### config.mk
export PLATFORM = ihp-sg13g2
export DESIGN_NAME = uart_tx_sched
export DESIGN_NICKNAME = d
export VERILOG_FILES = /design/src/rtl/uart_tx_sched.sv
export SDC_FILE = /design/constraint.sdc
export NUM_CORES = 1
export LEC_CHECK = 0
export BUFFER_PORTS_ARGS = -buffer_cell sg13g2_buf_4
export CAP_MARGIN = 20
export CORE_MARGIN = 25
export CORE_UTILIZATION = 55
export CTS_CLUSTER_SIZE = 6
export DETAILED_ROUTE_END_ITERATION = 6
export PLACE_DENSITY = 0.86
export SLEW_MARGIN = 20
export SYNTH_ARGS = -nofsm -noshare
export SYNTH_HDL_FRONTEND = slang
export SYNTH_SLANG_ARGS = --single-unit
### constraint.sdc
create_clock -name clk -period 2.9 [get_ports clk]
set_input_delay 0.29 -clock clk [delete_from_list [all_inputs] [get_ports clk]]
set_output_delay 0.29 -clock clk [all_outputs]
set_load 0.1 [all_outputs]
### src/rtl/uart_tx_sched.sv
// Round-robin scheduler sharing one uart_tx among NREQ byte requesters,
// with packet locking (req_last), optional inter-frame gap and done watchdog.
module uart_tx_sched #(
    parameter int unsigned NREQ       = 4,
    parameter int unsigned GAP_CYCLES = 0,
    parameter int unsigned DONE_TMO   = 0,
    localparam int unsigned IDW       = $clog2(NREQ)
) (
    input  logic                 clk,
    input  logic                 rst_n,
    input  logic [NREQ-1:0]      req_valid,
    input  logic [8*NREQ-1:0]    req_data,
    input  logic [NREQ-1:0]      req_last,
    output logic [NREQ-1:0]      req_ready,
    output logic [7:0]           tx_d_in,
    output logic                 tx_en,
    input  logic                 tx_busy,
    input  logic                 tx_done,
    output logic [IDW-1:0]       grant_id,
    output logic                 active,
    output logic                 locked,
    output logic [15:0]          frame_cnt,
    output logic                 tmo_err
);

    localparam int unsigned GAPW = 16;
    localparam int unsigned TMOW = 32;

    localparam logic [1:0] S_IDLE      = 2'd0;
    localparam logic [1:0] S_WAIT_DONE = 2'd1;
    localparam logic [1:0] S_GAP       = 2'd2;

    logic [1:0]      state, state_d;
    logic [IDW-1:0]  rr_ptr, rr_ptr_d;
    logic [GAPW-1:0] gap_cnt, gap_cnt_d;
    logic [TMOW-1:0] tmo_cnt, tmo_cnt_d;

    logic [NREQ-1:0] req_ready_d;
    logic [7:0]      tx_d_in_d;
    logic            tx_en_d;
    logic [IDW-1:0]  grant_id_d;
    logic            active_d;
    logic            locked_d;
    logic [15:0]     frame_cnt_d;
    logic            tmo_err_d;

    logic [NREQ-1:0] elig_c;
    logic [IDW-1:0]  idx_c;
    logic [IDW-1:0]  win_c;
    logic            found_c;
    logic [7:0]      win_byte_c;

    // A held packet lock restricts eligibility to the current owner
    always_comb begin
        elig_c = locked ? (req_valid & (NREQ'(1) << grant_id)) : req_valid;
    end

    // Round-robin search starting just after the last winner
    always_comb begin
        found_c = 1'b0;
        win_c   = '0;
        idx_c   = '0;
        for (int unsigned k = 1; k <= NREQ; k++) begin
            idx_c = IDW'((32'(rr_ptr) + k) % NREQ);
            if (!found_c && elig_c[idx_c]) begin
                found_c = 1'b1;
                win_c   = idx_c;
            end
        end
        win_byte_c = req_data[{win_c, 3'b000} +: 8];
    end

    // Next-state and next-output logic
    always_comb begin
        state_d     = state;
        rr_ptr_d    = rr_ptr;
        gap_cnt_d   = gap_cnt;
        tmo_cnt_d   = tmo_cnt;
        req_ready_d = '0;
        tx_d_in_d   = tx_d_in;
        tx_en_d     = 1'b0;
        grant_id_d  = grant_id;
        active_d    = active;
        locked_d    = locked;
        frame_cnt_d = frame_cnt;
        tmo_err_d   = 1'b0;

        case (state)
            S_IDLE: begin
                if (!tx_busy && found_c) begin
                    tx_d_in_d   = win_byte_c;
                    grant_id_d  = win_c;
                    rr_ptr_d    = win_c;
                    locked_d    = ~req_last[win_c];
                    req_ready_d = NREQ'(1) << win_c;
                    tx_en_d     = 1'b1;
                    active_d    = 1'b1;
                    tmo_cnt_d   = '0;
                    state_d     = S_WAIT_DONE;
                end
            end
            S_WAIT_DONE: begin
                if (tx_done) begin
                    frame_cnt_d = frame_cnt + 16'd1;
                    active_d    = 1'b0;
                    gap_cnt_d   = '0;
                    state_d     = (GAP_CYCLES != 0) ? S_GAP : S_IDLE;
                end else if ((DONE_TMO != 0) && (tmo_cnt == TMOW'(DONE_TMO - 1))) begin
                    tmo_err_d = 1'b1;
                    locked_d  = 1'b0;
                    active_d  = 1'b0;
                    state_d   = S_IDLE;
                end else begin
                    tmo_cnt_d = tmo_cnt + TMOW'(1);
                end
            end
            S_GAP: begin
                if (gap_cnt == GAPW'(GAP_CYCLES - 1)) begin
                    state_d = S_IDLE;
                end else begin
                    gap_cnt_d = gap_cnt + GAPW'(1);
                end
            end
            default: state_d = S_IDLE;
        endcase
    end

    // State, counters and registered outputs
    always_ff @(posedge clk or negedge rst_n) begin
        if (!rst_n) begin
            state     <= S_IDLE;
            rr_ptr    <= IDW'(NREQ - 1);
            gap_cnt   <= '0;
            tmo_cnt   <= '0;
            req_ready <= '0;
            tx_d_in   <= '0;
            tx_en     <= 1'b0;
            grant_id  <= '0;
            active    <= 1'b0;
            locked    <= 1'b0;
            frame_cnt <= '0;
            tmo_err   <= 1'b0;
        end else begin
            state     <= state_d;
            rr_ptr    <= rr_ptr_d;
            gap_cnt   <= gap_cnt_d;
            tmo_cnt   <= tmo_cnt_d;
            req_ready <= req_ready_d;
            tx_d_in   <= tx_d_in_d;
            tx_en     <= tx_en_d;
            grant_id  <= grant_id_d;
            active    <= active_d;
            locked    <= locked_d;
            frame_cnt <= frame_cnt_d;
            tmo_err   <= tmo_err_d;
        end
    end

endmodule
==> metrics list, run 1 <==
- In the layout the commonest cells are sg13g2_buf_4 (85), sg13g2_dfrbpq_1 (35), sg13g2_buf_1 (21), sg13g2_nand2_1 (19), sg13g2_and4_1 (17).
- Clock skew after layout: 3.19 ps
- The initial antenna violation count is 0.
- Headroom to the max-slew limit: 0.839
- The pre-antenna-repair detailed-routing pass consisted of 4 iterations.
- Start point of the worst min-delay path: tx_done
- Setup slack of the critical path after layout: about 1100 ps
* DRC violations left: 0
* Worst setup path category: reg2reg
* Tightest hold margin: 233 ps
- Internal reg-to-reg setup slack: between 1000 and 1500 ps
- Cell leakage power: 130 nW
- The initial utilization of the core area, before any placement, comes to 0.567.
- After detailed routing, the number of vias per cell comes to 6.13.
- Sum Neg Setup Slack: 0 ps
* Mean cell area of the mapped netlist: 17.0 um2
- The worst register-to-register path ends at tx_d_in[3].
- Global placer's final weighted congestion: 0.553
- Critical path capture point type: flop
- Post-detailed-route wirelength per cell: 28.7 um
* Commonest non-fill, non-tap cell in the layout: sg13g2_buf_4
- The path with the worst hold slack has its endpoint at active.
- The clock period could shrink to between 1500 and 2000 ps.
- Wire length reported by the detailed router: 8.81 mm
* Area share of xor/xnor cells in the synthesized design: 0.0643
- The die covers 0.0172 mm2.
- Post-placement cell area: 0.00470 mm2
- Multiplexer share of the synthesized area: 0.0101
* Netlist area before placement: about 0.0036 mm2
* Achievable frequency: between 500 and 600 MHz
* Clock buffers created by TritonCTS: 9
- Count of input and output buffers: 76
- Detailed routing inserted a total of between 1.5k and 2k vias.
- H-tree Lvls: 3
- Post-CTS Setup Bufs: 0
* Worst vdd ir: 0.00603 V
- Post-route total power: 2.26 mW
- Clock-pin slew was measured on the worst setup and hold paths at 40 ps.
- Detailed placement finished with a half-perimeter wire length of 7.19 mm.
- Main combinational cell family by area after synthesis: simple AND/OR/NAND/NOR gates
- The later pin in the worst-skew pair is clocked with a latency of about 220 ps.
* Die W: 131 um
- R2R Path Start: locked
- Count of cells along the worst register-to-register path: 8
- For this run, the share of the core covered by cells in the final layout is 0.763.
- Power spread over the standard cell area amounts to 465 mW/mm2.
- Of the total synthesized cell area, the portion taken by AND, OR, NAND and NOR gates is 0.258.
- Max clock buf depth: 2
* Layout overhead on the synthesized area: 34.5%
- Slew of the pin with the lowest slew margin: ~400 ps
- Critical Path Source Type: flop
- After global routing the overflow that remains totals 0.
- For this design the top-level I/O count stands at 78.
- The number of global-route vias before repair came to approximately 2k.
- After the last flow step, the layout net total stands at 348.
* Min-delay worst type: in2reg
* Max Fanout on Critical Path: 8
- RSZ-0062 raised after global routing: false
* Synthesis warning total: 1
* Core region area: around 0.0064 mm2
- Pins over their fanout limit: 0
- All-layer global routing usage: 0.0702
* Share of the synthesized area in the top cell type: 0.475
- For this design, the CTS-stage hold fixing added 0 buffers.
- Non-filler instance count after layout: 307
- The worst hold path was traced through 2 stages.
* Part of the Yosys area used for sequential elements: 0.475
- Number of maximum-capacitance constraint violations: 0
* DRC marker count from the first detailed-route iteration: 151
- The clock drives 35 sinks.
- The tree is rooted in a sg13g2_buf_4.
- Setup violations remaining at the end of the flow were counted as 0.
- Number of rows in the core area: 21
- The first global-routing pass estimated 13.5 mm of wire.
- Counting flops and latches in the post-synthesis netlist gives 35.
- During tapcell insertion the tool placed 0 well taps.
- Entering global routing, the biggest net connects 9 pins.
- Synthesis handed over a netlist of 212 instances.
- STA puts the critical path data required time at roughly 3000 ps.
- Count of placed standard cells including taps: 293
- Proportion of layout cells with a drive suffix above 1: 0.287
- Of all cell types, the one taking the most synthesized area is sg13g2_dfrbpq_1.
- In the finished design, the share of the clock period the worst path needs comes to 0.614.
- Post-Syn Nets: 256
- The repair_antennas step left the layout with diodes totalling 0.
- Status: complete, no violations
- Yosys attributes the largest share of cell area to sg13g2_dfrbpq_1 (47%), sg13g2_and4_1 (6.8%), sg13g2_xnor2_1 (5.2%), sg13g2_nand2_1 (3.8%), sg13g2_a221oi_1 (3.6%).
- Post-synth cell types: 30
- Worst slack, placed: 1170 ps
- Once detail routing completed, the nets flagged for antenna violations numbered 0.
- Measured along the y axis, the die boundary spans 131 um.
- After routing the design area is 0.00486 mm2.
* Data arrival time of the worst path: approximately 1900 ps
* Complex-gate fraction of the synthesized area: 0.135
- Slew Limit Fails: 0
- In the synthesized netlist the dominant register cell turns out to be sg13g2_dfrbpq_1.
- Final Hold Fails: 0
* Count of cells resized by post-cts repair: 0
- CTS tree: done
[worst max-delay path, stage by stage, from the launching register on]
cell	delay, ps
sg13g2_dfrbpq_1	210
sg13g2_buf_1	160
sg13g2_or2_1	110
sg13g2_o21ai_1	60
sg13g2_a221oi_1	370
sg13g2_nand2_1	290
sg13g2_buf_1	190
sg13g2_a221oi_1	180
sg13g2_o21ai_1	80
[power breakdown]
group	internal, mW	total [mW]	switching (mW)
Combinational	0.335	1.08	0.749
Sequential	0.852	0.940	0.0876
Clock	0.119	0.234	0.115
[sequential cells by signal (all words and copies together), names as in the netlist]
name       cells
tx_en          1
locked         1
active         1
frame_cnt     16
grant_id       2
rr_ptr         2
tx_d_in        8
req_ready      4
[cell type report]
type,count,area [um2]
Clock buffer,9,131
Sequential cell,35,1710
Inverter,6,32.7
Tie cell,1,7.26
Timing Repair Buffer,97,1260
Fill cell,285,1510
Multi-Input combinational cell,154,1690
Clock inverter,5,27.2
[synth_stat cells (3+ instances only)]
library cell / number
sg13g2_o21ai_1: 14
sg13g2_nand2_1: 19
sg13g2_a21o_1: 7
sg13g2_inv_1: 6
sg13g2_buf_2: 7
sg13g2_nand4_1: 6
sg13g2_xnor2_1: 13
sg13g2_and3_1: 9
sg13g2_nor2_1: 11
sg13g2_dfrbpq_1: 35
sg13g2_a21oi_1: 13
sg13g2_buf_1: 6
sg13g2_or2_1: 3
sg13g2_and4_1: 17
sg13g2_nand3_1: 8
sg13g2_and2_1: 6
sg13g2_a221oi_1: 9
sg13g2_xor2_1: 3
[worst max-delay path by stage]
stage                  from            end  slack, ps  cells after the start
2_1_floorplan        active  frame_cnt[12]       1300                      6
3_3_place_gp   req_valid[0]     tx_d_in[5]       1240                      8
3_5_place_dp   req_valid[0]     tx_d_in[0]       1170                      8
4_1_cts              locked     tx_d_in[3]       1160                      8
5_1_grt              locked     tx_d_in[2]        930                      8
6_report             locked     tx_d_in[3]       1120                      8
[cells by family (layout without fill, tap and decap cells)]
family,Yosys count,after routing
and+or+nand+nor,91,91
AOI/OAI and AO/OA,45,45
DFF,35,35
buffers and inverters,22,117
xor gates and xnor gates,16,16
muxes,2,2
other,1,1
[per-layer routing]
layer / track usage / up-vias / wire (um)
Metal5: 0 / - / 0
Metal4: 0 / 0 / 183
Metal3: 0.108 / 41 / 3940
Metal2: 0.182 / 864 / 4690
Metal1: - / 978 / -
Power figures use the tool's default switching activity.
==> run 2, diff against run 1 <==
Settings changed: ABC_AREA set to 1, CORE_UTILIZATION 55 to 51, PLACE_DENSITY 0.86 to 0.81.
Clock period 2.9 ns to 1.83 ns, I/O delays scaled along.
==> metrics list, run 2 <==
- Status: complete, no violations
- The number of pins exceeding their max-slew limit in the final report came to 0 (unchanged).
- Fin nets: 381 (+9.5%)
- The half-perimeter wire length of the detailed placement result came to 7.03 mm (-2.2%).
- The clock transition time at the flip-flop clock pins of the worst setup and hold paths came to 50 ps (about the same).
* Count of cells along the worst register-to-register path: 13 (+5)
- CTS root buffer: sg13g2_buf_4
* Metal3 routed WL: 4.24 mm (+7.5%)
- sg13g2_dfrbpq_1 takes more of the synthesized area than any other cell.
- The number of flip-flops in the largest register was 16 (unchanged).
* Cell Pwr Density: 966 mW/mm2 (+110%)
* Library cell with the highest instance count after synthesis: sg13g2_nand2_1
* Commonest non-fill, non-tap cell in the layout: sg13g2_buf_4
- The share of cells above drive strength 1 is 0.322 (+0.0350).
- The fraction of the cycle the final worst path needs was 0.920 (+0.306).
* Largest net degree at the start of global routing: 9 (unchanged)
- DRC marker count from the first detailed-route iteration: 113 (-25%)
- Sum of routed wire segments on Metal2: 4.06 mm (-13%)
* Instance count on the critical path: 13 (+5)
- First-pass GRT wire length: 12.9 mm (-4.6%)
* Syn Inst Count: 242 (+14%)
- The count of state elements after synthesis came to 35 (unchanged).
* Part of the Yosys area used for sequential elements: 0.486 (+0.0107)
- All-layer global routing usage: 0.0672 (-0.00299)
- Worst vdd ir: 0.0197 V (+230%)
* Vias in the first global route: 1920 (-2.0%)
* Register with the most flip-flops: frame_cnt
- Compared with the post-synthesis result, the final layout area differs by 38.1%.
- The detailed-routing iteration count for the pre-antenna-repair pass is 4 (unchanged).
- The mean number of vias per cell is 5.49 (-11%).
* Cells on Worst Hold Path: 2 (unchanged)
- Tightest hold margin: 120 ps (-113 ps)
- The area share of the leading cell type in the synthesized netlist came to 0.486 (+0.0107).
- The library cells used most frequently in the layout, excluding fill and tap cells, are sg13g2_buf_4 (86), sg13g2_nand2_1 (43), sg13g2_nand3_1 (41), sg13g2_dfrbpq_1 (31), sg13g2_nor2_1 (24).
- The number of warnings reported in the yosys synthesis log was 1 (unchanged).
- The initial core utilization was 0.539 (-0.0287).
- Sinks on the clock net: 35 (unchanged)
* Tapcell Cnt: 0 (unchanged)
- Antenna violations before repair: 0 (unchanged)
* Slew of the pin with the lowest slew margin: 235 ps (-169 ps)
- Post-Syn Nets: 286 (+12%)
* Clk Latency, worst-skew pair: 220 ps (about the same)
- H-tree Lvls: 3 (unchanged)
- Data arrival time of the worst path: 1780 ps (-100 ps)
* Mean cell area of the mapped netlist: 14.6 um2 (-14%)
- Number of filler instances in the final layout: 305 (+7.0%)
- Non-filler instance count after layout: 342 (+11%)
* Critical path capture point type: flop
* Crit path buf inv count: 2 (unchanged)
- Required time reported for the critical path endpoint: 1920 ps (-1080 ps)
- Core region area: 0.00655 mm2 (+3.0%)
* Post-detailed-route wirelength per cell: 24.7 um (-14%)
* Area of the die: 0.0177 mm2 (+3.4%)
* Final Hold Fails: 0 (unchanged)
* Uppermost layer routed: Metal4
- Family with the most delay on the worst path: simple AND/OR/NAND/NOR gates
* Count of input and output buffers: 76 (unchanged)
- The standby leakage power came to 145 nW (+11%).
- Minimum clock period: 1680 ps (-97.2 ps)
- I/O pin count: 78 (unchanged)
- CTS tree: done
* Max Fanout on Critical Path: 8 (unchanged)
* Vias post-DR: 1877 (-0.32%)
* Number of inserted diodes: 0 (unchanged)
* Clock buffers created by TritonCTS: 9 (unchanged)
- Clock skew after layout: 8.20 ps (+5.01 ps)
- Synth area leaders: sg13g2_dfrbpq_1 (49%), sg13g2_nand3_1 (11%), sg13g2_nand2_1 (9.2%), sg13g2_nor2b_1 (5.1%), sg13g2_nor2_1 (4.9%)
* Global placer's final weighted congestion: 0.578 (+4.5%)
* Worst setup path category: reg2reg
- For this design, the slowest cell found on the critical path is sg13g2_dfrbpq_1.
- Top flop regs: frame_cnt (16), tx_d_in (8), req_ready (4)
- Achievable frequency: 594 MHz (+5.8%)
* Count of placed standard cells including taps: 325 (+11%)
* Netlist area before placement: 0.00353 mm2 (-2.2%)
- Post-synth cell types: 25 (-17%)
- Headroom to the max-slew limit: 0.906 (+0.0674)
* Number of maximum-capacitance constraint violations: 0 (unchanged)
* Critical Path Source Type: flop
- Min-delay worst type: in2reg
- Sorting the synthesized cells by how often they occur yields sg13g2_nand2_1 (45), sg13g2_nand3_1 (41), sg13g2_dfrbpq_1 (35), sg13g2_nor2_1 (24), sg13g2_nor2b_1 (20).
- Die W: 133 um (+1.7%)
* RSZ-0062 raised after global routing: false
- The aggregate global routing overflow is 0 (unchanged).
* Slowest Stage Delay on Critical Path: 240 ps (-130 ps)
- In the synthesized netlist the dominant register cell turns out to be sg13g2_dfrbpq_1.
- Residual antenna-violating net count after detailed routing: 0 (unchanged)
- The number of core rows was 21 (unchanged).
- Max clock buf depth: 2 (unchanged)
- Wire length reported by the detailed router: 8.44 mm (-4.2%)
- Final Setup Violations: 0 (unchanged)
* Sum Neg Setup Slack: 0 ps (unchanged)
- The die outline height is 133 um (+1.7%).
- DRC violations left: 0 (unchanged)
* Critical path, cell by cell: inv_1, nand3_1, nand2_1, nor2_1, nor2_1, nand2_1, nor2b_1, nor2b_2, buf_4, nand3_1, nand3_1, nor2b_1, nor2_1
* Amount of wire on Metal4 after detailed routing: 144 um (-21%)
* Pins over their fanout limit: 0 (unchanged)
==> run 2: what timing repair did <==
item / 4_1_cts / 5_1_grt
endpoints found under the setup margin: 0 / 9
setup buffers: 0 / 1
resized for setup: 0 / 7
hold buffers: 0 / 0
==> run 2: per-layer routing <==
layer / vias up / track usage
Metal1: 997 / -
Metal2: 843 / 0.153
Metal3: 37 / 0.119
Metal4: 0 / 0.000520
Metal5: - / 0
==> run 2: layout make-up <==
cell class | count | area, um2 | area share
multi-input cells | 181 | 1630 | 0.335
flip-flops and latches | 35 | 1720 | 0.353
clock buffers | 11 | 145 | 0.0298
inverters | 17 | 94.3 | 0.0193
tie cells | 1 | 7.26 | 0.00149
clock inverters | 5 | 27.2 | 0.00558
repair buffers | 92 | 1250 | 0.256
==> run 2: final timing paths <==
check | from | endpoint | slack, ps
worst max-delay path | rr_ptr[0] | tx_d_in[6] | 150
worst min-delay path | tx_done | active | 120
worst max register to register | rr_ptr[0] | tx_d_in[6] | 150
worst min register to register | frame_cnt[15] | frame_cnt[15] | 290
max in group asynchronous | rst_n | active | 1170
min in group asynchronous | rst_n | tx_d_in[0] | 160
==> run 2: cells by family after synthesis <==
| group | after synthesis | synth area share |
|---|---|---|
| simple gates | 151 | 0.364 |
| buf+inv | 25 | 0.0514 |
| other cells | 1 | 0.00206 |
| compound gates | 18 | 0.0478 |
| xor+xnor | 12 | 0.0493 |
| flops | 35 | 0.486 |
==> run 2: power by group <==
group          internal [mW]  switching [mW]  total (mW)
Clock                  0.201           0.186       0.386
Sequential              1.43           0.136        1.56
Combinational          0.889            1.88        2.76
Total                   2.52            2.20        4.71
==> run 2: stage by stage <==
stage / cell area, um2 / power [mW] / utilization / worst slack [ps]
global route: 4880 / 5.01 / 0.744 / 1.66
detailed placement: 4660 / 4.20 / 0.711 / 158
CTS: 4830 / 4.60 / 0.738 / 128
finish: 4880 / 4.71 / 0.744 / 147
global placement: 4660 / 4.15 / 0.711 / 260
floorplan: 3540 / 3.57 / - / 44.9
==> run 3, diff against run 2 <==
Settings changed: PLACE_DENSITY 0.81 to 0.79.
==> metrics list, run 3 (synthesis gave the netlist of run 2 again) <==
- Worst setup path category: reg2reg
- The largest buffer count on any clock path is 2 (unchanged).
- The via total after detailed routing is 1761 (-6.2%).
- The most critical setup path has its endpoint at tx_d_in[2].
* Cell Pwr Density: 944 mW/mm2 (-2.3%)
- Commonest non-fill, non-tap cell in the layout: sg13g2_buf_4
* Drt first pass iters: 4 (unchanged)
- Non-filler instance count after layout: 338 (-1.2%)
- The total of max-cap violations came to 0 (unchanged).
* Die boundary height: 133 um (unchanged)
- Number of rows in the core area: 21 (unchanged)
- The run finished with clean final reports.
- Internal reg-to-reg setup slack: 170 ps (+20 ps)
- The number of setup buffers added after CTS is 0 (unchanged).
- The count of inserted tapcells was 0 (unchanged).
- Fin nets: 377 (-1.0%)
- Number of flip-flops under the largest register name: 16 (unchanged)
- Min-delay worst type: in2reg
* DRC violations left: 0 (unchanged)
- Global placer's final weighted congestion: 0.581 (+0.45%)
- Sum Neg Setup Slack: 0 ps (unchanged)
- Antenna violations before repair: 0 (unchanged)
- Final global-route overflow total: 0 (unchanged)
- All-layer global routing usage: 0.0649 (-0.00227)
* Pins over their fanout limit: 0 (unchanged)
* Estimated wirelength of the detail-placed design: 6.80 mm (-3.3%)
* Count of input and output buffers: 76 (unchanged)
- CTS tree: done
- R2R Path Start: rr_ptr[0]
- Post-route total power: 4.55 mW (-3.5%)
* Critical path capture point type: flop
- The placed cell count is 322 (-0.92%).
* Clk Latency, worst-skew pair: 220 ps (about the same)
- Sinks on the clock net: 35 (unchanged)
- In this run the clock root is driven by a sg13g2_buf_4.
- The initial core utilization was 0.539 (unchanged).
* Worst setup path start: rr_ptr[0]
* Clock buffers created by TritonCTS: 9 (unchanged)
- Number of filler instances in the final layout: 309 (+1.3%)
- DRC marker count from the first detailed-route iteration: 121 (+7.1%)
- The fraction of the core area covered by cells at the end of the flow came to 0.736 (-0.00858).
- The pin slew with the least headroom to its limit was 381 ps (+146 ps).
- Count of cells resized by post-cts repair: 0 (unchanged)
* Core region area: 0.00655 mm2 (unchanged)
- Worst vdd ir: 0.0184 V (-6.4%)
* Required time reported for the critical path endpoint: 1930 ps (about the same)
- Clock transition at the registers of the reported paths: 40 ps (about the same)
* Critical Path Source Type: flop
* Register with the most flip-flops: frame_cnt
- The count of nets left with antenna violations after detail routing was 0 (unchanged).
- Slew Limit Fails: 0 (unchanged)
* Proportion of layout cells with a drive suffix above 1: 0.311 (-0.0110)
- The number of I/O pins is 78 (unchanged).
- The tightest slew margin relative to the limit came to 0.848 (-0.0582).
* Post-placement cell area: 0.00465 mm2 (-0.27%)
- Final Setup Violations: 0 (unchanged)
- Number of inserted diodes: 0 (unchanged)
- Data arrival time of the worst path: 1760 ps (-20 ps)
- The largest registers in the layout are frame_cnt (16), tx_d_in (8), req_ready (4).
- Count of hold-fix buffers inserted at cts: 0 (unchanged)
- Top library cells by usage in the layout, fill and taps aside: sg13g2_buf_4 (86), sg13g2_nand2_1 (45), sg13g2_nand3_1 (41), sg13g2_dfrbpq_1 (32), sg13g2_nor2_1 (24)
* Die W: 133 um (unchanged)
* Design area: 0.00482 mm2 (-1.2%)
- Post-detailed-route wirelength per cell: 23.9 um (-3.1%)
- Cell leakage power: 145 nW (+0.35%)
* Wire length reported by the detailed router: 8.08 mm (-4.2%)
- Worst slack, placed: 200 ps (+41.8 ps)
* Clock skew after layout: 5.70 ps (-2.51 ps)
* RSZ-0062 raised after global routing: true
- The fraction of the cycle the final worst path needs was 0.908 (-0.0115).
* Minimum clock period: 1660 ps (-21.0 ps)
- Tightest hold margin: 117 ps (-2.76 ps)
- The achievable clock frequency is 602 MHz (+1.3%).
- The wire length of the first global-routing pass came to 12.6 mm (-2.0%).
* Largest net degree at the start of global routing: 9 (unchanged)
* Max Fanout on Critical Path: 8 (unchanged)
* Area of the die: 0.0177 mm2 (unchanged)
- H-tree Lvls: 3 (unchanged)
- Worst flop-to-flop path endpoint: tx_d_in[2]
- The final-report hold violation count was 0 (unchanged).
* Count of cells along the worst register-to-register path: 13 (unchanged)
- Layout overhead on the synthesized area: 36.5%
- Vias in the first global route: 1985 (+3.4%)
- Vias per std cell: 5.21 (-5.1%)
- The post-layout worst setup margin came to 168 ps (+21.0 ps).
-- run 3: worst min path at each step --
stage / start / end / slack (ps) / cells past startpoint
global placement: frame_cnt[15] / frame_cnt[15] / 280 / 1
detailed placement: frame_cnt[15] / frame_cnt[15] / 280 / 1
finish: tx_done / active / 120 / 2
floorplan: tx_done / active / 260 / 1
global route: tx_done / active / 100 / 2
CTS: tx_done / active / 110 / 2
-- run 3: final cells by class --
type / count / area [um2] / area share
Clock buffer: 11 / 145 / 0.0301
Clock inverter: 5 / 27.2 / 0.00565
Inverter: 17 / 94.3 / 0.0196
Multi-Input combinational cell: 181 / 1630 / 0.338
Sequential cell: 35 / 1720 / 0.357
Tie cell: 1 / 7.26 / 0.00151
Timing Repair Buffer: 88 / 1200 / 0.249
-- run 3: worst max-delay path: stages (launching register included) --
cell	delay [ps]
sg13g2_dfrbpq_1	250
sg13g2_inv_1	150
sg13g2_nand3_1	90
sg13g2_nand2_1	70
sg13g2_inv_1	50
sg13g2_nand2_1	90
sg13g2_nor2_1	90
sg13g2_nand3_1	110
sg13g2_nand2_1	150
sg13g2_nand2_1	210
sg13g2_nor2b_1	100
sg13g2_nor2_1	60
sg13g2_nor2b_1	70
sg13g2_nor2b_1	50
-- run 3: report_power, final --
part	switching, mW	total, mW	internal [mW]
clock	0.185	0.386	0.200
combinational	1.82	2.61	0.786
sequential	0.132	1.56	1.42
-- run 3: metal layers --
layer   up-vias  global-route usage  routed length (um)  share of wire
Metal1      994                   -                   -              -
Metal3       24               0.124                4240           0.52
Metal2      741               0.136                3780           0.47
Metal4        2            0.000520                  58         0.0072
Metal5        -                   0                   5        0.00062
